Note: the PDK is modified. The flow below ran on ASAP7 with modified .lib files, in which the cells' delays, pin capacitances and power were randomly rescaled. The results are therefore not those of the original ASAP7. The other PDK files (.lef, .gds, wire RC) are unchanged.

**src/rtl/m3_hall_feedback_decoder.sv**
```systemverilog
// m3_hall_feedback_decoder: Hall line sync/debounce, sector and direction
// decode, step period measurement, stall and invalid-sensor detection.
module m3_hall_feedback_decoder #(
  parameter int DEB_CYC   = 8,
  parameter int PER_W     = 20,
  parameter int STALL_CYC = 500000
) (
  input  logic             clkI,
  input  logic             nRstI,
  input  logic             hallAi,
  input  logic             hallBi,
  input  logic             hallCi,
  input  logic             clrFaultI,
  output logic [2:0]       sectorO,
  output logic             sectorVldO,
  output logic             dirO,
  output logic             stepPulseO,
  output logic [PER_W-1:0] periodO,
  output logic             periodVldO,
  output logic             stallO,
  output logic             hallFaultO
);

  localparam int DW = $clog2(DEB_CYC + 1);
  localparam logic [DW-1:0] DEB_MAX = DW'(DEB_CYC);
  localparam logic [PER_W-1:0] PER_MAX = '1;
  localparam logic [PER_W-1:0] STALL_LIM = PER_W'(STALL_CYC - 1);

  typedef enum logic [1:0] {INIT, SYNC1, RUN, FAULT} stateT;
  stateT stateQ, stateD;

  logic [2:0]       meta, synced, cand, acc;
  logic [2:0]       codeNow, codeSec;
  logic [DW-1:0]    debCnt;
  logic [PER_W-1:0] perCnt, perInc, perCntD;
  logic             accEv, codeVld, fwd, rev;
  logic             active, isStep, stallHit;
  logic [2:0]       sectorD;
  logic [PER_W-1:0] periodD;
  logic             sectorVldD, dirD, stepD;
  logic             perVldD, stallD, faultD;

  always_ff @(posedge clkI or negedge nRstI) begin
    if (!nRstI) begin
      meta   <= '0;
      synced <= '0;
    end else begin
      meta   <= {hallAi, hallBi, hallCi};
      synced <= meta;
    end
  end

  // The accepted code only moves after DEB_CYC identical synced samples.
  assign accEv = (debCnt == DEB_MAX) && (cand != acc);

  always_ff @(posedge clkI or negedge nRstI) begin
    if (!nRstI) begin
      cand   <= '0;
      debCnt <= '0;
      acc    <= '0;
    end else begin
      if (synced != cand) begin
        cand   <= synced;
        debCnt <= DW'(1);
      end else if (debCnt != DEB_MAX) begin
        debCnt <= debCnt + DW'(1);
      end
      if (accEv) acc <= cand;
    end
  end

  assign codeNow = accEv ? cand : acc;

  always_comb begin
    codeVld = 1'b1;
    codeSec = 3'd0;
    case (codeNow)
      3'b101:  codeSec = 3'd0;
      3'b100:  codeSec = 3'd1;
      3'b110:  codeSec = 3'd2;
      3'b010:  codeSec = 3'd3;
      3'b011:  codeSec = 3'd4;
      3'b001:  codeSec = 3'd5;
      default: codeVld = 1'b0;
    endcase
  end

  assign fwd = codeSec ==
    ((sectorO == 3'd5) ? 3'd0 : sectorO + 3'd1);
  assign rev = codeSec ==
    ((sectorO == 3'd0) ? 3'd5 : sectorO - 3'd1);

  assign active   = (stateQ == SYNC1) || (stateQ == RUN);
  assign isStep   = active && accEv && codeVld && (fwd || rev);
  assign perInc   = (perCnt == PER_MAX) ? PER_MAX
                                        : perCnt + PER_W'(1);
  assign stallHit = active && (perCnt >= STALL_LIM);

  always_ff @(posedge clkI or negedge nRstI) begin
    if (!nRstI) stateQ <= INIT;
    else        stateQ <= stateD;
  end

  always_comb begin
    stateD = stateQ;
    case (stateQ)
      INIT: begin
        if (accEv && !codeVld) stateD = FAULT;
        else if (codeVld)      stateD = SYNC1;
      end
      SYNC1, RUN: begin
        if (accEv) begin
          if (!isStep)
            stateD = FAULT;
          else if (stateQ == SYNC1 || rev == dirO)
            stateD = RUN;
          else
            stateD = SYNC1;
        end else if (stallHit) begin
          stateD = SYNC1;
        end
      end
      FAULT: begin
        if (clrFaultI && codeVld) stateD = INIT;
      end
      default: stateD = INIT;
    endcase
  end

  always_comb begin
    sectorD    = sectorO;
    sectorVldD = sectorVldO;
    dirD       = dirO;
    stepD      = 1'b0;
    periodD    = periodO;
    perVldD    = 1'b0;
    stallD     = stallO;
    faultD     = hallFaultO;
    perCntD    = perInc;
    case (stateQ)
      INIT: begin
        stallD = 1'b0;
        if (accEv && !codeVld) begin
          faultD     = 1'b1;
          sectorVldD = 1'b0;
        end else if (codeVld) begin
          sectorD    = codeSec;
          sectorVldD = 1'b1;
          perCntD    = '0;
        end
      end
      SYNC1, RUN: begin
        if (isStep) begin
          stepD   = 1'b1;
          sectorD = codeSec;
          dirD    = rev;
          stallD  = 1'b0;
          perCntD = '0;
          if (stateQ == RUN && rev == dirO) begin
            periodD = perInc;
            perVldD = 1'b1;
          end
        end else if (accEv) begin
          faultD     = 1'b1;
          sectorVldD = 1'b0;
          stallD     = 1'b0;
        end else if (stallHit) begin
          stallD = 1'b1;
        end
      end
      FAULT: begin
        stallD     = 1'b0;
        sectorVldD = 1'b0;
        faultD     = !(clrFaultI && codeVld);
      end
      default: ;
    endcase
  end

  always_ff @(posedge clkI or negedge nRstI) begin
    if (!nRstI) begin
      sectorO    <= '0;
      sectorVldO <= 1'b0;
      dirO       <= 1'b0;
      stepPulseO <= 1'b0;
      periodO    <= '0;
      periodVldO <= 1'b0;
      stallO     <= 1'b0;
      hallFaultO <= 1'b0;
      perCnt     <= '0;
    end else begin
      sectorO    <= sectorD;
      sectorVldO <= sectorVldD;
      dirO       <= dirD;
      stepPulseO <= stepD;
      periodO    <= periodD;
      periodVldO <= perVldD;
      stallO     <= stallD;
      hallFaultO <= faultD;
      perCnt     <= perCntD;
    end
  end

endmodule

```
**config.mk**
```make
export PLATFORM = asap7
export DESIGN_NAME = m3_hall_feedback_decoder
export DESIGN_NICKNAME = d
export VERILOG_FILES = /design/src/rtl/m3_hall_feedback_decoder.sv
export SDC_FILE = /design/constraint.sdc
export NUM_CORES = 1
export LEC_CHECK = 0
export BUFFER_PORTS_ARGS = -buffer_cell BUFx2_ASAP7_75t_R
export CAP_MARGIN = 15
export CORE_MARGIN = 1
export CORE_UTILIZATION = 30
export CORNER = TC
export CTS_CLUSTER_SIZE = 40
export DETAILED_ROUTE_END_ITERATION = 8
export SYNTH_ARGS = -nofsm -noshare
export SYNTH_HDL_FRONTEND = slang
export SYNTH_SLANG_ARGS = --single-unit
export TC_NLDM_LIB_FILES = /design/modified/asap7sc7p5t_AO_RVT_TT_nldm_211120.lib /design/modified/asap7sc7p5t_INVBUF_RVT_TT_nldm_220122.lib /design/modified/asap7sc7p5t_OA_RVT_TT_nldm_211120.lib /design/modified/asap7sc7p5t_SIMPLE_RVT_TT_nldm_211120.lib /design/modified/asap7sc7p5t_SEQ_RVT_TT_nldm_220123.lib
export TNS_END_PERCENT = 50
```
**constraint.sdc**
```tcl
# times in ps, capacitances in fF
create_clock -name clkI -period 1560 [get_ports clkI]
set_input_delay 234 -clock clkI [delete_from_list [all_inputs] [get_ports clkI]]
set_output_delay 234 -clock clkI [all_outputs]
set_load 1 [all_outputs]
```
**asap7_excerpts/config.mk**
```make
# From asap7/config.mk (excerpt)
# The design's config.mk overrides what is set with ?=.
export DONT_USE_CELLS          = *x1p*_ASAP7* *xp*_ASAP7*
export DONT_USE_CELLS          += SDF* ICG*
export MIN_ROUTING_LAYER       ?= M2
export MIN_CLK_ROUTING_LAYER   ?= M4
export MAX_ROUTING_LAYER       ?= M7
```
**asap7_excerpts/tech.lef**
```lef
# From asap7/lef/asap7_tech_1x_201209.lef (excerpt)
LAYER M2
  TYPE ROUTING ;
  DIRECTION HORIZONTAL ;
  WIDTH 0.018 ;
  PITCH 0.045 0.036 ;
END M2
LAYER M3
  TYPE ROUTING ;
  DIRECTION VERTICAL ;
  PITCH 0.036 ;
  WIDTH 0.018 ;
END M3
LAYER M4
  TYPE ROUTING ;
  DIRECTION HORIZONTAL ;
  PITCH 0.048 ;
  WIDTH 0.024 ;
END M4
LAYER M5
  TYPE ROUTING ;
  DIRECTION VERTICAL ;
  PITCH 0.048 ;
  WIDTH 0.024 ;
END M5
LAYER M6
  TYPE ROUTING ;
  DIRECTION HORIZONTAL ;
  PITCH 0.064 ;
  WIDTH 0.032 ;
END M6
LAYER M7
  TYPE ROUTING ;
  DIRECTION VERTICAL ;
  PITCH 0.064 ;
  WIDTH 0.032 ;
  TYPE ROUTING ;
  DIRECTION VERTICAL ;
END M7
# From asap7/lef/asap7sc7p5t_28_R_1x_220121a.lef (excerpt)
SITE asap7sc7p5t
  CLASS CORE ;
  SIZE 0.054 BY 0.270 ;
END asap7sc7p5t
```
**asap7_excerpts/setRC.tcl**
```tcl
# From asap7/setRC.tcl (excerpt)
# Resistance in kohm and capacitance in fF, per um of wire. Final timing uses extracted values instead.
set_layer_rc -layer M2 -resistance 4.62311E-02 -capacitance 1.84542E-01
set_layer_rc -layer M3 -resistance 3.63251E-02 -capacitance 1.53955E-01
set_layer_rc -layer M4 -resistance 2.03083E-02 -capacitance 1.89434E-01
set_layer_rc -layer M5 -resistance 1.93005E-02 -capacitance 1.71593E-01
set_layer_rc -layer M6 -resistance 1.18619E-02 -capacitance 1.76146E-01
set_layer_rc -layer M7 -resistance 1.25311E-02 -capacitance 1.47030E-01
set_wire_rc -signal -resistance 3.23151E-02 -capacitance 1.73323E-01
set_wire_rc -clock -resistance 5.13971E-02 -capacitance 1.44549E-01
```
**asap7_excerpts/modified/cells.lib**
```liberty
/* modified .lib: these are not the original PDK's values */
/* Excerpt of the modified library that the flow read. Cells: for some kinds of gate, the type with
   the most total area after synthesis of the first run. Some cells of the worst setup path after
   synthesis of the first run are included. Delay tables are given for some arcs of that path, cut
   to the rows and columns near its slews and loads. Of an arc's conditions, only those that set its
   delay on the path are kept. Further tables are examples, with their first few index points only.
   All files have the units and conditions of the first. Everything else is left out. */
/* /design/modified/asap7sc7p5t_AO_RVT_TT_nldm_211120.lib (modified) */
library (asap7sc7p5t_AO_RVT_TT_nldm_211120) {
  delay_model : table_lookup;
  capacitive_load_unit (1,ff);
  leakage_power_unit : "1pW";
  time_unit : "1ps";
  voltage_unit : "1V";
  input_threshold_pct_fall : 50;
  input_threshold_pct_rise : 50;
  nom_voltage : 0.7;
  output_threshold_pct_fall : 50;
  output_threshold_pct_rise : 50;
  slew_lower_threshold_pct_fall : 10;
  slew_lower_threshold_pct_rise : 10;
  slew_upper_threshold_pct_fall : 90;
  slew_upper_threshold_pct_rise : 90;
  lu_table_template (delay_template_7x7_x1) {
    variable_1 : input_net_transition;
    variable_2 : total_output_net_capacitance;
  }
  cell (AO21x1_ASAP7_75t_R) {
    area : 0.08748;
    leakage_power () {
      value : 87.3598;
    }
    pin (Y) {
      direction : output;
      function : "(A1 * A2) + (B)";
    }
    pin (A1) {
      direction : input;
      capacitance : 0.411459;
    }
    pin (A2) {
      direction : input;
      capacitance : 0.421815;
    }
    pin (B) {
      direction : input;
      capacitance : 0.422345;
    }
  }
  cell (AOI221x1_ASAP7_75t_R) {
    area : 0.20412;
    pin (Y) {
      direction : output;
      function : "(!A1 * !B1 * !C) + (!A1 * !B2 * !C) + (!A2 * !B1 * !C) + (!A2 * !B2 * !C)";
      timing () {
        related_pin : "A1";
        timing_sense : negative_unate;
        timing_type : combinational;
        when : "(A2 * !B1 * !B2 * !C)";
        cell_fall (delay_template_7x7_x1) {
          index_1 ("40, 80");
          index_2 ("1.44, 2.88");
          values ( \
            "47.05, 59.3879", \
            "62.5842, 78.4507" \
          );
        }
      }
    }
    pin (A1) {
      direction : input;
      capacitance : 0.652885;
    }
    pin (A2) {
      direction : input;
      capacitance : 0.618242;
    }
    pin (B1) {
      direction : input;
      capacitance : 0.65265;
    }
    pin (B2) {
      direction : input;
      capacitance : 0.622418;
    }
    pin (C) {
      direction : input;
      capacitance : 0.643248;
    }
  }
}
/* /design/modified/asap7sc7p5t_INVBUF_RVT_TT_nldm_220122.lib (modified) */
library (asap7sc7p5t_INVBUF_RVT_TT_nldm_211120) {
  lu_table_template (delay_template_7x7_x1) {
    variable_1 : input_net_transition;
    variable_2 : total_output_net_capacitance;
  }
  cell (BUFx2_ASAP7_75t_R) {
    area : 0.0729;
    leakage_power () {
      value : 99.591;
    }
    pin (Y) {
      direction : output;
      function : "A";
      timing () {
        related_pin : "A";
        timing_sense : positive_unate;
        timing_type : combinational;
        cell_fall (delay_template_7x7_x1) {
          index_1 ("10, 20, 40");
          index_2 ("2.88, 5.76");
          values ( \
            "26.0117, 31.9067", \
            "30.0374, 35.8574", \
            "37.4322, 43.3504" \
          );
        }
      }
    }
    pin (A) {
      direction : input;
      capacitance : 0.395366;
    }
  }
  cell (INVx1_ASAP7_75t_R) {
    area : 0.04374;
    leakage_power () {
      value : 27.1142;
    }
    pin (Y) {
      direction : output;
      function : "!A";
      timing () {
        related_pin : "A";
        timing_sense : negative_unate;
        timing_type : combinational;
        cell_rise (delay_template_7x7_x1) {
          index_1 ("5, 10");
          index_2 ("0.72, 1.44");
          values ( \
            "9.4628, 13.4825", \
            "11.9181, 15.9138" \
          );
        }
      }
    }
    pin (A) {
      direction : input;
      capacitance : 0.576533;
    }
  }
}
/* /design/modified/asap7sc7p5t_OA_RVT_TT_nldm_211120.lib (modified) */
library (asap7sc7p5t_OA_RVT_TT_nldm_211120) {
  lu_table_template (delay_template_7x7_x1) {
    variable_1 : input_net_transition;
    variable_2 : total_output_net_capacitance;
  }
  power_lut_template (power_template_7x7_x1) {
    variable_1 : input_transition_time;
    variable_2 : total_output_net_capacitance;
  }
  cell (OA211x2_ASAP7_75t_R) {
    area : 0.11664;
    pin (Y) {
      direction : output;
      function : "(A1 * B * C) + (A2 * B * C)";
      timing () {
        related_pin : "B";
        timing_sense : positive_unate;
        timing_type : combinational;
        when : "(A1 * A2 * C)";
        cell_fall (delay_template_7x7_x1) {
          index_1 ("20, 40, 80");
          index_2 ("1.44, 2.88, 5.76");
          values ( \
            "75.8567, 83.4605, 95.6198", \
            "90.2055, 97.7088, 109.964", \
            "116.533, 124.244, 136.449" \
          );
        }
      }
    }
    pin (A1) {
      direction : input;
      capacitance : 0.375831;
    }
    pin (A2) {
      direction : input;
      capacitance : 0.398019;
    }
    pin (B) {
      direction : input;
      capacitance : 0.303235;
    }
    pin (C) {
      direction : input;
      capacitance : 0.31143;
    }
  }
  cell (OA21x2_ASAP7_75t_R) {
    area : 0.10206;
    leakage_power () {
      value : 144.036;
    }
    pin (Y) {
      direction : output;
      function : "(A1 * B) + (A2 * B)";
      internal_power () {
        related_pin : "B";
        when : "(!A1 * A2)";
        rise_power (power_template_7x7_x1) {
          index_1 ("5, 10, 20");
          index_2 ("1.44, 2.88");
          values ( \
            "0.185363, 0.19432", \
            "0.181411, 0.190098", \
            "0.176945, 0.180967" \
          );
        }
      }
    }
    pin (A1) {
      direction : input;
      capacitance : 0.427107;
    }
    pin (A2) {
      direction : input;
      capacitance : 0.450366;
    }
    pin (B) {
      direction : input;
      capacitance : 0.440944;
    }
  }
}
/* /design/modified/asap7sc7p5t_SIMPLE_RVT_TT_nldm_211120.lib (modified) */
library (asap7sc7p5t_SIMPLE_RVT_TT_nldm_211120) {
  lu_table_template (delay_template_7x7_x1) {
    variable_1 : input_net_transition;
    variable_2 : total_output_net_capacitance;
  }
  power_lut_template (power_template_7x7_x1) {
    variable_1 : input_transition_time;
    variable_2 : total_output_net_capacitance;
  }
  cell (AND2x2_ASAP7_75t_R) {
    area : 0.08748;
    leakage_power () {
      value : 101.854;
    }
    pin (Y) {
      direction : output;
      function : "(A * B)";
      timing () {
        related_pin : "A";
        timing_sense : positive_unate;
        timing_type : combinational;
        cell_rise (delay_template_7x7_x1) {
          index_1 ("5, 10");
          index_2 ("1.44, 2.88, 5.76");
          values ( \
            "30.4135, 36.0217, 45.7655", \
            "32.3093, 37.9006, 47.6819" \
          );
        }
      }
    }
    pin (A) {
      direction : input;
      capacitance : 0.338328;
    }
    pin (B) {
      direction : input;
      capacitance : 0.368425;
    }
  }
  cell (NAND2x1_ASAP7_75t_R) {
    area : 0.08748;
    leakage_power () {
      value : 76.6378;
    }
    pin (Y) {
      direction : output;
      function : "(!A) + (!B)";
    }
    pin (A) {
      direction : input;
      capacitance : 1.00999;
    }
    pin (B) {
      direction : input;
      capacitance : 1.01014;
    }
  }
  cell (NAND2x2_ASAP7_75t_R) {
    area : 0.1458;
    pin (Y) {
      direction : output;
      function : "(!A) + (!B)";
      timing () {
        related_pin : "B";
        timing_sense : negative_unate;
        timing_type : combinational;
        cell_rise (delay_template_7x7_x1) {
          index_1 ("80, 160");
          index_2 ("2.88, 5.76");
          values ( \
            "51.9083, 68.728", \
            "71.4746, 94.462" \
          );
        }
      }
    }
    pin (A) {
      direction : input;
      capacitance : 1.96049;
    }
    pin (B) {
      direction : input;
      capacitance : 2.08031;
    }
  }
  cell (NOR2x1_ASAP7_75t_R) {
    area : 0.08748;
    leakage_power () {
      value : 33.6457;
    }
    pin (Y) {
      direction : output;
      function : "(!A * !B)";
      timing () {
        related_pin : "A";
        timing_sense : negative_unate;
        timing_type : combinational;
        cell_rise (delay_template_7x7_x1) {
          index_1 ("10, 20, 40, 80");
          index_2 ("0.72, 1.44, 2.88");
          values ( \
            "10.9242, 13.7885, 19.4163", \
            "13.3423, 16.5296, 22.1876", \
            "16.5669, 20.4063, 27.0774", \
            "20.6419, 25.7328, 34.1233" \
          );
        }
      }
    }
    pin (A) {
      direction : input;
      capacitance : 0.670911;
    }
    pin (B) {
      direction : input;
      capacitance : 0.681511;
    }
  }
  cell (OR2x2_ASAP7_75t_R) {
    area : 0.08748;
    leakage_power () {
      value : 99.1228;
    }
    pin (Y) {
      direction : output;
      function : "(A) + (B)";
      timing () {
        related_pin : "B";
        timing_sense : positive_unate;
        timing_type : combinational;
        cell_fall (delay_template_7x7_x1) {
          index_1 ("20, 40, 80");
          index_2 ("1.44, 2.88, 5.76");
          values ( \
            "43.1683, 48.5788, 57.5836", \
            "52.5604, 58.0522, 67.1028", \
            "65.8149, 71.5519, 80.8883" \
          );
        }
      }
      internal_power () {
        related_pin : "B";
        rise_power (power_template_7x7_x1) {
          index_1 ("5, 10");
          index_2 ("1.44, 2.88, 5.76");
          values ( \
            "0.191763, 0.201542, 0.210664", \
            "0.187405, 0.19711, 0.206597" \
          );
        }
      }
    }
    pin (A) {
      direction : input;
      capacitance : 0.506717;
    }
    pin (B) {
      direction : input;
      capacitance : 0.520764;
    }
  }
  cell (TIEHIx1_ASAP7_75t_R) {
    area : 0.04374;
    leakage_power () {
      value : 0.499795;
    }
    pin (H) {
      direction : output;
      function : "1";
    }
  }
  cell (XNOR2x2_ASAP7_75t_R) {
    area : 0.16038;
    leakage_power () {
      value : 212.883;
    }
    pin (Y) {
      direction : output;
      function : "(A * B) + (!A * !B)";
      timing () {
        related_pin : "A";
        timing_sense : positive_unate;
        timing_type : combinational;
        when : "B";
        cell_rise (delay_template_7x7_x1) {
          index_1 ("5, 10, 20");
          index_2 ("1.44, 2.88, 5.76");
          values ( \
            "29.4942, 34.4718, 43.0199", \
            "31.0493, 36.0262, 44.576", \
            "34.0773, 39.0377, 47.5556" \
          );
        }
      }
    }
    pin (A) {
      direction : input;
      capacitance : 0.700312;
    }
    pin (B) {
      direction : input;
      capacitance : 0.677051;
    }
  }
}
/* /design/modified/asap7sc7p5t_SEQ_RVT_TT_nldm_220123.lib (modified) */
library (asap7sc7p5t_SEQ_RVT_TT_nldm_220123) {
  lu_table_template (delay_template_7x7) {
    variable_1 : input_net_transition;
    variable_2 : total_output_net_capacitance;
  }
  power_lut_template (passive_power_template_7x1) {
    variable_1 : input_transition_time;
  }
  cell (DFFASRHQNx1_ASAP7_75t_R) {
    area : 0.37908;
    leakage_power () {
      value : 204.874;
    }
    pin (QN) {
      direction : output;
      function : "IQN";
      timing () {
        related_pin : "CLK";
        timing_sense : non_unate;
        timing_type : rising_edge;
        cell_fall (delay_template_7x7) {
          index_1 ("5, 10, 20");
          index_2 ("2.88, 5.76");
          values ( \
            "126.366, 151.613", \
            "129.617, 154.864", \
            "135.936, 161.187" \
          );
        }
      }
    }
    pin (CLK) {
      direction : input;
      capacitance : 0.41198;
      internal_power () {
        when : "(!D * !RESETN * !SETN * !QN)";
        rise_power (passive_power_template_7x1) {
          index_1 ("5, 10, 20");
          values ( \
            "0.218951, 0.216569, 0.212567" \
          );
        }
      }
    }
    pin (D) {
      direction : input;
      capacitance : 0.499894;
    }
    pin (RESETN) {
      direction : input;
      capacitance : 0.658413;
    }
    pin (SETN) {
      direction : input;
      capacitance : 0.960711;
    }
    ff (IQN,IQNN) {
      clear : "!SETN";
      clocked_on : "CLK";
      next_state : "!D";
      preset : "!RESETN";
    }
  }
}
```
Results with the modified .lib:
# Cells and area after synthesis of the first run, for the excerpt's cell types
[synth_cells_by_type]
columns = ["cell", "count", "area_um2"]
rows = [
  ["DFFASRHQNx1", 67, 25.398],
  ["OA21x2", 30, 3.062],
  ["OR2x2", 31, 2.712],
  ["AND2x2", 29, 2.537],
  ["INVx1", 56, 2.449],
  ["XNOR2x2", 12, 1.925],
  ["AO21x1", 20, 1.750],
  ["BUFx2", 23, 1.677],
  ["NAND2x1", 16, 1.400],
  ["OA211x2", 6, 0.700],
  ["NOR2x1", 7, 0.612],
  ["AOI221x1", 2, 0.408],
  ["NAND2x2", 1, 0.146],
  ["TIEHIx1", 1, 0.044],
  ["other types (17)", 103, 12.276],
  ["all cells", 404, 57.095],
]

# Worst setup path after synthesis of the first run, arc by arc
# Ideal clock, no wire load.
[synth_path_start]
path_kind = "reg-to-reg"
launch_clock_arrival_ps = 0.0
[synth_arcs]
columns = ["cell", "arc", "edge_in_out", "in_slew_ps", "fanout", "output_load_fF", "cell_delay_ps", "t_out_ps"]
rows = [
  ["DFFASRHQNx1", "CLK -> QN", "rise -> fall", 0.0, 4, 3.97, 132.6, 132.6],
  ["NAND2x2", "B -> Y", "fall -> rise", 84.7, 6, 3.44, 56.4, 189.0],
  ["OR4x1", "D -> Y", "rise -> rise", 62.3, 6, 3.52, 63.1, 252.1],
  ["AOI221x1", "A1 -> Y", "rise -> fall", 54.5, 3, 1.80, 56.0, 308.2],
  ["OA21x2", "A2 -> Y", "fall -> fall", 66.1, 2, 0.92, 73.0, 381.1],
  ["OR2x2", "B -> Y", "fall -> fall", 21.7, 5, 1.83, 45.4, 426.6],
  ["OA211x2", "B -> Y", "fall -> fall", 20.1, 1, 0.40, 70.4, 497.0],
  ["BUFx2", "A -> Y", "fall -> fall", 22.7, 9, 4.94, 35.2, 532.2],
  ["NOR2x1", "A -> Y", "fall -> rise", 23.7, 5, 2.08, 19.8, 552.0],
  ["BUFx2", "A -> Y", "rise -> rise", 25.7, 10, 4.09, 33.2, 585.2],
  ["OA21x2", "B -> Y", "rise -> rise", 24.7, 1, 0.50, 45.0, 630.1],
]
[synth_capture]
t_arrival_ps = 630.1
required_time_ps = 1512.8
slack_ps = 882.6

Results with the modified .lib:
==> results of run 1 <==
kinds of logic (layout without fill, tap and decap cells):
logic type	Yosys count	after routing	synth area share, %
buf+inv	82	107	7.69
flops	67	67	44.5
compound gates	90	90	18.7
other cells	1	67	0.0766
simple gates	143	143	23.2
xor+xnor	21	21	5.90
layout make-up:
class                           instances  area, µm²  area share, %
Timing Repair Buffer                   35       2.57           3.94
Inverter                               56       2.45           3.76
Sequential cell                        67       25.4           39.0
Tie cell                               67       2.93           4.50
Multi-Input combinational cell        254       27.3           41.8
Clock inverter                          5      0.423          0.649
Clock buffer                           11       1.21           1.86
Tap cell                              100       2.92           4.48
sequential cells by signal, indices dropped and copies added (netlist names):
name,flops
acc,3
cand,3
debCnt,4
dirO,1
hallFaultO,1
meta,3
perCnt,20
periodO,20
periodVldO,1
sectorO,3
sectorVldO,1
stallO,1
stateQ,2
stepPulseO,1
synced,3
how the worst min path moves through the flow:
stage,startpoint,end,slack (ps),cells after the start
2_1_floorplan,meta[0],synced[0],87,1
3_3_place_gp,meta[1],synced[1],88,1
3_5_place_dp,meta[1],synced[1],88,1
4_1_cts,meta[1],synced[1],84,1
5_1_grt,meta[1],synced[1],86,1
6_report,meta[1],synced[1],84,1
cells in the final DEF (no fill, tap or decap), types with 2 or more instances in the layout:
master        n
AND2x2       29
AND3x1       14
AND4x1       12
AO21x1       20
AO31x2        3
AO32x1        2
AOI21x1       4
AOI221x1      2
AOI22x1       4
BUFx2        34
BUFx4         9
BUFx6f        2
DFFASRHQNx1  67
INVx1        56
INVx5         2
NAND2x1      16
NOR2x1        7
NOR3x1        3
OA211x2       6
OA21x2       30
OA31x2        5
OAI21x1      12
OR2x2        31
OR3x1        18
OR4x1         6
OR5x1         5
TIEHIx1      67
XNOR2x2      12
XOR2x2        9
critical path, delay by kind of cell, from the launching register on:
| family | cells | cell delay, ps |
|---|---|---|
| buf+inv | 1 | 73 |
| simple gates | 2 | 188 |
| flops | 1 | 169 |
| compound gates | 5 | 411 |
report_power, final:
part           internal, mW  total (mW)  switching (mW)
clock network        0.0121      0.0297          0.0176
logic                0.0185      0.0306          0.0121
registers            0.0305      0.0353         0.00481
total                0.0611      0.0956          0.0345
routing by layer:
metal  wire length [µm]  up-vias  GRT usage (%)
M1                    -     1445              -
M2                  419     2132           11.8
M3                  491      153           10.1
M4                   86       30           1.92
M5                   30        0           2.07
M6                    0        0              0
M7                    0        -              0
==> impl_metrics.json, run 1 <==
{
  "n_antenna_cell": 0,
  "worstSetupEndpointType": "flop",
  "fp.dieArea_um2": 249,
  "tns_ps": 0,
  "worstSetupEndpoint": "periodO[3]",
  "rr_worst_depth": 8,
  "ctsResizeCount": 0,
  "critPathKind": "flop to flop",
  "grt_max_degree": 68,
  "path_common_cell": "OA211x2",
  "first_pass_iters": 3,
  "synth_area_leaders": "DFFASRHQNx1 44%, OA21x2 5.4%, OR2x2 4.7%",
  "drive_gt1_share_pct": 35.8,
  "synth_most_common_cell": "DFFASRHQNx1",
  "cts_buffer_depth": 2,
  "drc": 0,
  "finalCriticalPeriod_ps": 854,
  "final_util_pct": 35.2,
  "crit_fanout": 22,
  "finalNonFillerCells": 595,
  "start_util_pct": 30.8,
  "dp.cells": 579,
  "whs_ps": 83.9,
  "power_uw": 95.6,
  "synth_largest_area_cell": "DFFASRHQNx1",
  "cp.required_ps": 1619,
  "finalWeightedCongestion": 0.558,
  "r2r-end": "periodO[3]",
  "nNetsFinal": 496,
  "cts.sinks": 67,
  "r2r_start": "debCnt[0]",
  "fmax_mhz": 1170,
  "worst_path_max_delay_cell": "DFFASRHQNx1",
  "track_usage_pct": 5.25,
  "hpwlAfterDp_um": 732,
  "max_stage_delay_ps": 169,
  "grt_pass1_wl_mm": 1.67,
  "drt-vias-per-instance": 6.32,
  "synth.top_cell.area_share_pct": 44.5,
  "h-tree-depth": 3,
  "wirelength_mm": 1.03,
  "syn-cell-area_um2": 57.1,
  "outcome": "finished, final reports clean",
  "async_flop_share_pct": 100,
  "cap_violations": 0,
  "total_leakage_power_nw": 37.2,
  "avgSynthCellArea_um2": 0.141,
  "hold_viol": 0,
  "final_max_slew_viol_count": 0,
  "die_h_um": 15.8,
  "setup_viol": 0,
  "grt-ovfl-total": 0,
  "ir_worst_vdd_mv": 0.494,
  "yosys_register_bits": 67,
  "post_dp_cell_area_um2": 63.5,
  "core_um2": 185,
  "min_path_type": "flop to flop",
  "synth_seq_area_share_pct": 44.5,
  "cts_tree": "done",
  "postRouteAntennaNets": 0,
  "worstPathArrival_ps": 913,
  "cts_setup_buffers": 0,
  "final_area_um2": 65.2,
  "cts_buffers": 9,
  "grt_pass1_vias": 3493,
  "drt_iter0_drc": 56,
  "cts_hold_buf": 0,
  "cts-root-buf": "BUFx4",
  "powerDensity_nw_per_um2": 1470,
  "synth_top_flop_cell": "DFFASRHQNx1",
  "synth_commonest_cells": "67 x DFFASRHQNx1, 56 x INVx1, 31 x OR2x2, 30 x OA21x2, 29 x AND2x2",
  "ios": 35,
  "path_cells": "INVx1, OR4x1, AO22x1, OA211x2, OA211x2, AO32x1, OR2x2, OA31x2",
  "timing.final.crit_share_pct": 54.7,
  "clk_pin_slew_worst_paths_ps": 23,
  "num_vias": 3760,
  "slew-limit-headroom_pct": 27.1,
  "fill_cells": 929,
  "pre_cts_slack_ps": 706,
  "fin_ws_ps": 706,
  "rsz0062_at_grt": "false",
  "fp-row-count": 50,
  "clk_latency_ps": 70,
  "routedWlPerCell_um": 1.73,
  "synth_cells": 404,
  "ys_types": 31,
  "worst_slew_pin_slew_ps": 233,
  "syn_to_final_growth_pct": 14.1,
  "worstSetupStartpointType": "flop",
  "die_width_um": 15.8,
  "cp-startpoint": "debCnt[0]",
  "synth_warnings": 1,
  "ff2ff_setup_slack_ps": 706,
  "io_buffer_count": 34,
  "finClkSkew_ps": 5.82
}
Note: power is estimated with default switching activity, not from simulation.
==> run 2, diff against run 1 <==
clock period = 824 ps   (was 1560 ps; I/O delays follow)
Results with the modified .lib:
==> run 2 against run 1 <==
  * Core utilization rose by 0.33 points
  * First-iteration DRC count rose by 11%
  * Design area rose by 0.94%
  * Critical path depth did not move
  * Combinational power rose by 93%
  * Clock skew fell by 2.0 ps
  * Hold slack got worse by 41 ps
  * Maximum frequency rose by 13%
  * Sequential share of layout area fell by 0.36 points
  * Final cell count rose by 1.2%
  * Critical endpoint is now perCnt[3]
  * Largest cell class unchanged
==> impl_metrics.json, run 2 (synthesis results as in run 1) <==
{
  "n_antenna_cell": 0,
  "drc": 0,
  "clk_latency_ps": 68,
  "fp.dieArea_um2": 249,
  "powerDensity_nw_per_um2": 2700,
  "drive_gt1_share_pct": 36.7,
  "grt_pass1_vias": 3417,
  "track_usage_pct": 5.15,
  "io_buffer_count": 34,
  "grt_pass1_wl_mm": 1.66,
  "crit_fanout": 23,
  "clk_pin_slew_worst_paths_ps": 22,
  "final_max_slew_viol_count": 0,
  "fp-row-count": 50,
  "hold_viol": 0,
  "layout_common_cells": "67 x DFFASRHQNx1, 67 x TIEHIx1, 56 x INVx1, 34 x BUFx2, 31 x OR2x2",
  "rr_worst_depth": 8,
  "cap_violations": 0,
  "final_util_pct": 35.5,
  "cts.sinks": 67,
  "tns_ps": 0,
  "ff2ff_setup_slack_ps": 68,
  "setup_viol": 0,
  "min_path_type": "input pin to flop",
  "routedWlPerCell_um": 1.69,
  "rsz0062_at_grt": "false",
  "cp.required_ps": 859,
  "cts_setup_buffers": 0,
  "reg_top3": "perCnt x20, periodO x20, debCnt x4",
  "r2r_start": "debCnt[3]",
  "slew-limit-headroom_pct": 27.1,
  "core_um2": 185,
  "start_util_pct": 30.8,
  "h-tree-depth": 3,
  "fmax_mhz": 1320,
  "worst_slew_pin_slew_ps": 233,
  "postRouteAntennaNets": 0,
  "worstSetupEndpointType": "flop",
  "finalCriticalPeriod_ps": 756,
  "grt_max_degree": 68,
  "cts_hold_buf": 0,
  "hpwlAfterDp_um": 731,
  "num_vias": 3751,
  "outcome": "finished, final reports clean",
  "cts-root-buf": "BUFx4",
  "first_pass_iters": 4,
  "drt-vias-per-instance": 6.23,
  "worstPathArrival_ps": 791,
  "timing.final.crit_share_pct": 91.7,
  "drt_iter0_drc": 62,
  "hold_end": "meta[1]",
  "grt-ovfl-total": 0,
  "nNetsFinal": 505,
  "ios": 35,
  "hp-start": "hallBi",
  "wirelength_mm": 1.02,
  "ir_worst_vdd_mv": 0.727,
  "ctsResizeCount": 0,
  "total_leakage_power_nw": 38.2,
  "hold_path_depth": 1,
  "die_h_um": 15.8,
  "finClkSkew_ps": 3.78,
  "cts_buffers": 9,
  "worstSetupStartpointType": "flop",
  "cts_tree": "done",
  "finalWeightedCongestion": 0.582,
  "cts_buffer_depth": 2,
  "die_width_um": 15.8,
  "r2r-end": "perCnt[3]",
  "syn_to_final_growth_pct": 15.2,
  "critPathKind": "flop to flop"
}
==> run 2: cell count changes in the layout (fill, tap and decap cells not counted) <==
| cell | previous run | this run |
|---|---|---|
| BUFx3 | 1 | 10 |
| BUFx4 | 9 | 10 |
| INVx5 | 2 | 0 |
| INVx3 | 1 | 0 |
==> run 2: where the power goes <==
group	switching, mW	total, mW	internal (mW)
logic	0.0236	0.0590	0.0353
registers	0.00823	0.0661	0.0578
clock network	0.0299	0.0527	0.0228
==> run 2: final cells by class <==
type	instances	area, µm²
timing repair buffer	44	3.35
fill	880	119
clock inverter	2	0.146
clock buffer	12	1.31
sequential	67	25.4
inverter	56	2.45
tie	67	2.93
tap	100	2.92
multi-input combinational	254	27.3
==> run 2: metrics by stage <==
| stage | cells | hold WS, ps | instance area, µm² | total power [mW] | setup WS [ps] |
|---|---|---|---|---|---|
| final | 602 | 42.8 | 65.8 | 0.178 | 68.5 |
| after global routing | 602 | 34.8 | 65.8 | 0.186 | 34.8 |
| after CTS | 602 | 38.5 | 65.8 | 0.180 | 70.5 |
| after detailed placement | 588 | 87.7 | 64.3 | 0.126 | 64.9 |
| after global placement | 588 | 87.2 | 64.3 | 0.125 | 74.2 |
| after floorplan | 470 | 83.8 | 60.0 | 0.120 | 147 |
==> run 2: routing by layer <==
| layer | vias up | global-route usage [%] | wire (µm) |
|---|---|---|---|
| M7 | - | 0 | 0 |
| M6 | 0 | 0 | 0 |
| M5 | 0 | 2.05 | 30 |
| M4 | 26 | 1.96 | 81 |
| M3 | 133 | 9.36 | 481 |
| M2 | 2131 | 12.1 | 422 |
| M1 | 1461 | - | - |
==> run 2: worst max path at each step <==
stage	startpoint	end
global route	debCnt[1]	perCnt[3]
finish	debCnt[3]	perCnt[3]
floorplan	debCnt[2]	perCnt[16]
global placement	debCnt[1]	perCnt[16]
CTS	debCnt[1]	perCnt[16]
detailed placement	debCnt[1]	perCnt[16]
==> run 2: critical path: stages (launching register included) <==
cell and delay (ps):
DFFASRHQNx1 153, INVx1 78, AND3x1 94, OAI21x1 36
OA21x2 51, OR4x1 70, OA211x2 101, NOR2x1 67
OA21x2 70
==> run 3, diff against run 2 <==
CELL_PAD_IN_SITES_DETAIL_PLACEMENT = 1   (was not set)
CELL_PAD_IN_SITES_GLOBAL_PLACEMENT = 1   (was not set)
PLACE_DENSITY_LB_ADDON = 0.1   (was not set)
Results with the modified .lib:
==> run 3 against run 2 <==
  * Register-to-register slack improved by 25 ps
  * Sequential power barely moved
  * Combinational power barely moved
  * Hold slack got worse by 2.7 ps
  * Clock skew rose by 0.28 ps
  * Clock power rose by 0.8%
  * Via count rose by 2.9%
  * Non-clock buffer count rose by 5
  * Largest cell class unchanged
  * Critical endpoint is now perCnt[19]
==> impl_metrics.json, run 3 (synthesis results as in run 1) <==
{
  "first_pass_iters": 3,
  "worstPathArrival_ps": 769,
  "path_common_cell": "OA211x2",
  "postRouteAntennaNets": 0,
  "path_cells": "NAND2x2, OR3x1, OA211x2, AOI221x1, OR4x1, OA211x2, NOR2x1, BUFx3, AND2x2",
  "cp_top_family": "simple AND/OR/NAND/NOR gates",
  "track_usage_pct": 5.77,
  "drc": 0,
  "cts.sinks": 67,
  "clk_pin_slew_worst_paths_ps": 24,
  "cp-startpoint": "debCnt[1]",
  "busiest_layer": "M2",
  "hold_viol": 0,
  "post_dp_cell_area_um2": 64.7,
  "num_vias": 3861,
  "core_um2": 185,
  "ff2ff_setup_slack_ps": 93,
  "cts_buffers": 9,
  "r2r-end": "perCnt[19]",
  "reg_top3": "perCnt x20, periodO x20, debCnt x4",
  "wl_m2_um": 525,
  "outcome": "finished, final reports clean",
  "grt_pass1_vias": 3651,
  "ir_worst_vdd_mv": 0.653,
  "grt_max_degree": 68,
  "grt_pass1_wl_mm": 1.81,
  "worstSetupStartpointType": "flop",
  "finalWeightedCongestion": 0.559,
  "fp.dieArea_um2": 249,
  "finalCriticalPeriod_ps": 731,
  "fp-row-count": 50,
  "tns_ps": 0,
  "n_antenna_cell": 0,
  "drt_iter0_drc": 57,
  "hpwlAfterDp_um": 796,
  "drt-vias-per-instance": 6.34,
  "r2r_start": "debCnt[1]",
  "cts_setup_buffers": 0,
  "setup_viol": 0,
  "wl_m3_um": 514,
  "cts_buffer_depth": 2,
  "worst_slew_pin_slew_ps": 226,
  "cp.depth": 9,
  "start_util_pct": 30.8,
  "ctsResizeCount": 0,
  "die_width_um": 15.8,
  "cts_tree": "done",
  "nNetsFinal": 510,
  "worstSetupEndpoint": "perCnt[19]",
  "cap_violations": 0,
  "cts-root-buf": "BUFx4",
  "clk_latency_ps": 69,
  "drive_gt1_share_pct": 37.5,
  "cp_num_buf_inv": 1,
  "final_max_slew_viol_count": 0,
  "rsz0062_at_grt": "false",
  "layout_common_cells": "67 x DFFASRHQNx1, 67 x TIEHIx1, 56 x INVx1, 34 x BUFx2, 31 x OR2x2",
  "io_buffer_count": 34,
  "min_path_type": "input pin to flop",
  "critPathKind": "flop to flop",
  "routedWlPerCell_um": 1.85,
  "max_stage_delay_ps": 153,
  "slew-limit-headroom_pct": 29.4,
  "h-tree-depth": 3,
  "finClkSkew_ps": 4.07,
  "m4_length_um": 55,
  "use_m3_pct": 10.7,
  "ios": 35,
  "final_util_pct": 35.7,
  "die_h_um": 15.8,
  "powerDensity_nw_per_um2": 2690,
  "wirelength_mm": 1.13,
  "crit_fanout": 19,
  "syn_to_final_growth_pct": 15.9,
  "rr_worst_depth": 9,
  "final_area_um2": 66.2,
  "cp.required_ps": 862,
  "cts_hold_buf": 0,
  "use_m4_pct": 1.64,
  "fmax_mhz": 1370,
  "worstSetupEndpointType": "flop",
  "grt-ovfl-total": 0,
  "worst_path_max_delay_cell": "DFFASRHQNx1",
  "total_leakage_power_nw": 38.7,
  "use_m2_pct": 14.0,
  "timing.final.crit_share_pct": 88.7
}
## run 3: cell count changes in the layout (fill, tap and decap cells not counted), sizes merged
cell  previous run  this run
BUF             56        58
INV             58        63
## run 3: power breakdown
group | internal [mW] | switching [mW] | leakage (nW)
Combinational | 0.0354 | 0.0237 | 30.4
Clock | 0.0181 | 0.0350 | 1.07
Sequential | 0.0578 | 0.00830 | 7.26
## run 3: layout make-up
| cell class | count | area [µm²] |
|---|---|---|
| Fill cell | 1086 | 119 |
| Multi-Input combinational cell | 254 | 27.3 |
| Sequential cell | 67 | 25.4 |
| Timing Repair Buffer | 49 | 3.79 |
| Tie cell | 67 | 2.93 |
| Tap cell | 100 | 2.92 |
| Inverter | 56 | 2.45 |
| Clock buffer | 9 | 0.919 |
| Clock inverter | 7 | 0.510 |
## run 3: metal layers
layer  vias to the layer above  part of all wire (%)
M7                           -                     0
M6                           0                     0
M5                           0                   2.7
M4                          27                   4.9
M3                         133                    46
M2                        2228                    47
M1                        1473                     -
## run 3: worst min path at each step
stage	from	to	slack (ps)	cells after the start
finish	hallBi	meta[1]	40	1
global route	hallCi	meta[0]	31	1
CTS	hallAi	meta[2]	36	1
detailed placement	meta[0]	synced[0]	89	1
global placement	meta[2]	synced[2]	88	1
floorplan	nRstI	acc[0]	84	0
## run 3: worst register-to-register path: stages (launching register included)
cell and delay (ps):
DFFASRHQNx1 153, NAND2x2 70, OR3x1 76, OA211x2 77, AOI221x1 26, OR4x1 85
OA211x2 81, NOR2x1 57, BUFx3 45, AND2x2 31
## run 3: metrics by stage
stage               hold slack, ps  instances  power [mW]  worst slack [ps]
floorplan                     83.8        470       0.120               147
global placement              87.8        593       0.126              87.0
detailed placement            89.2        593       0.127              84.2
CTS                           36.2        609       0.180              87.9
global route                  31.4        609       0.187              54.6
finish                        40.2        609       0.178              93.5
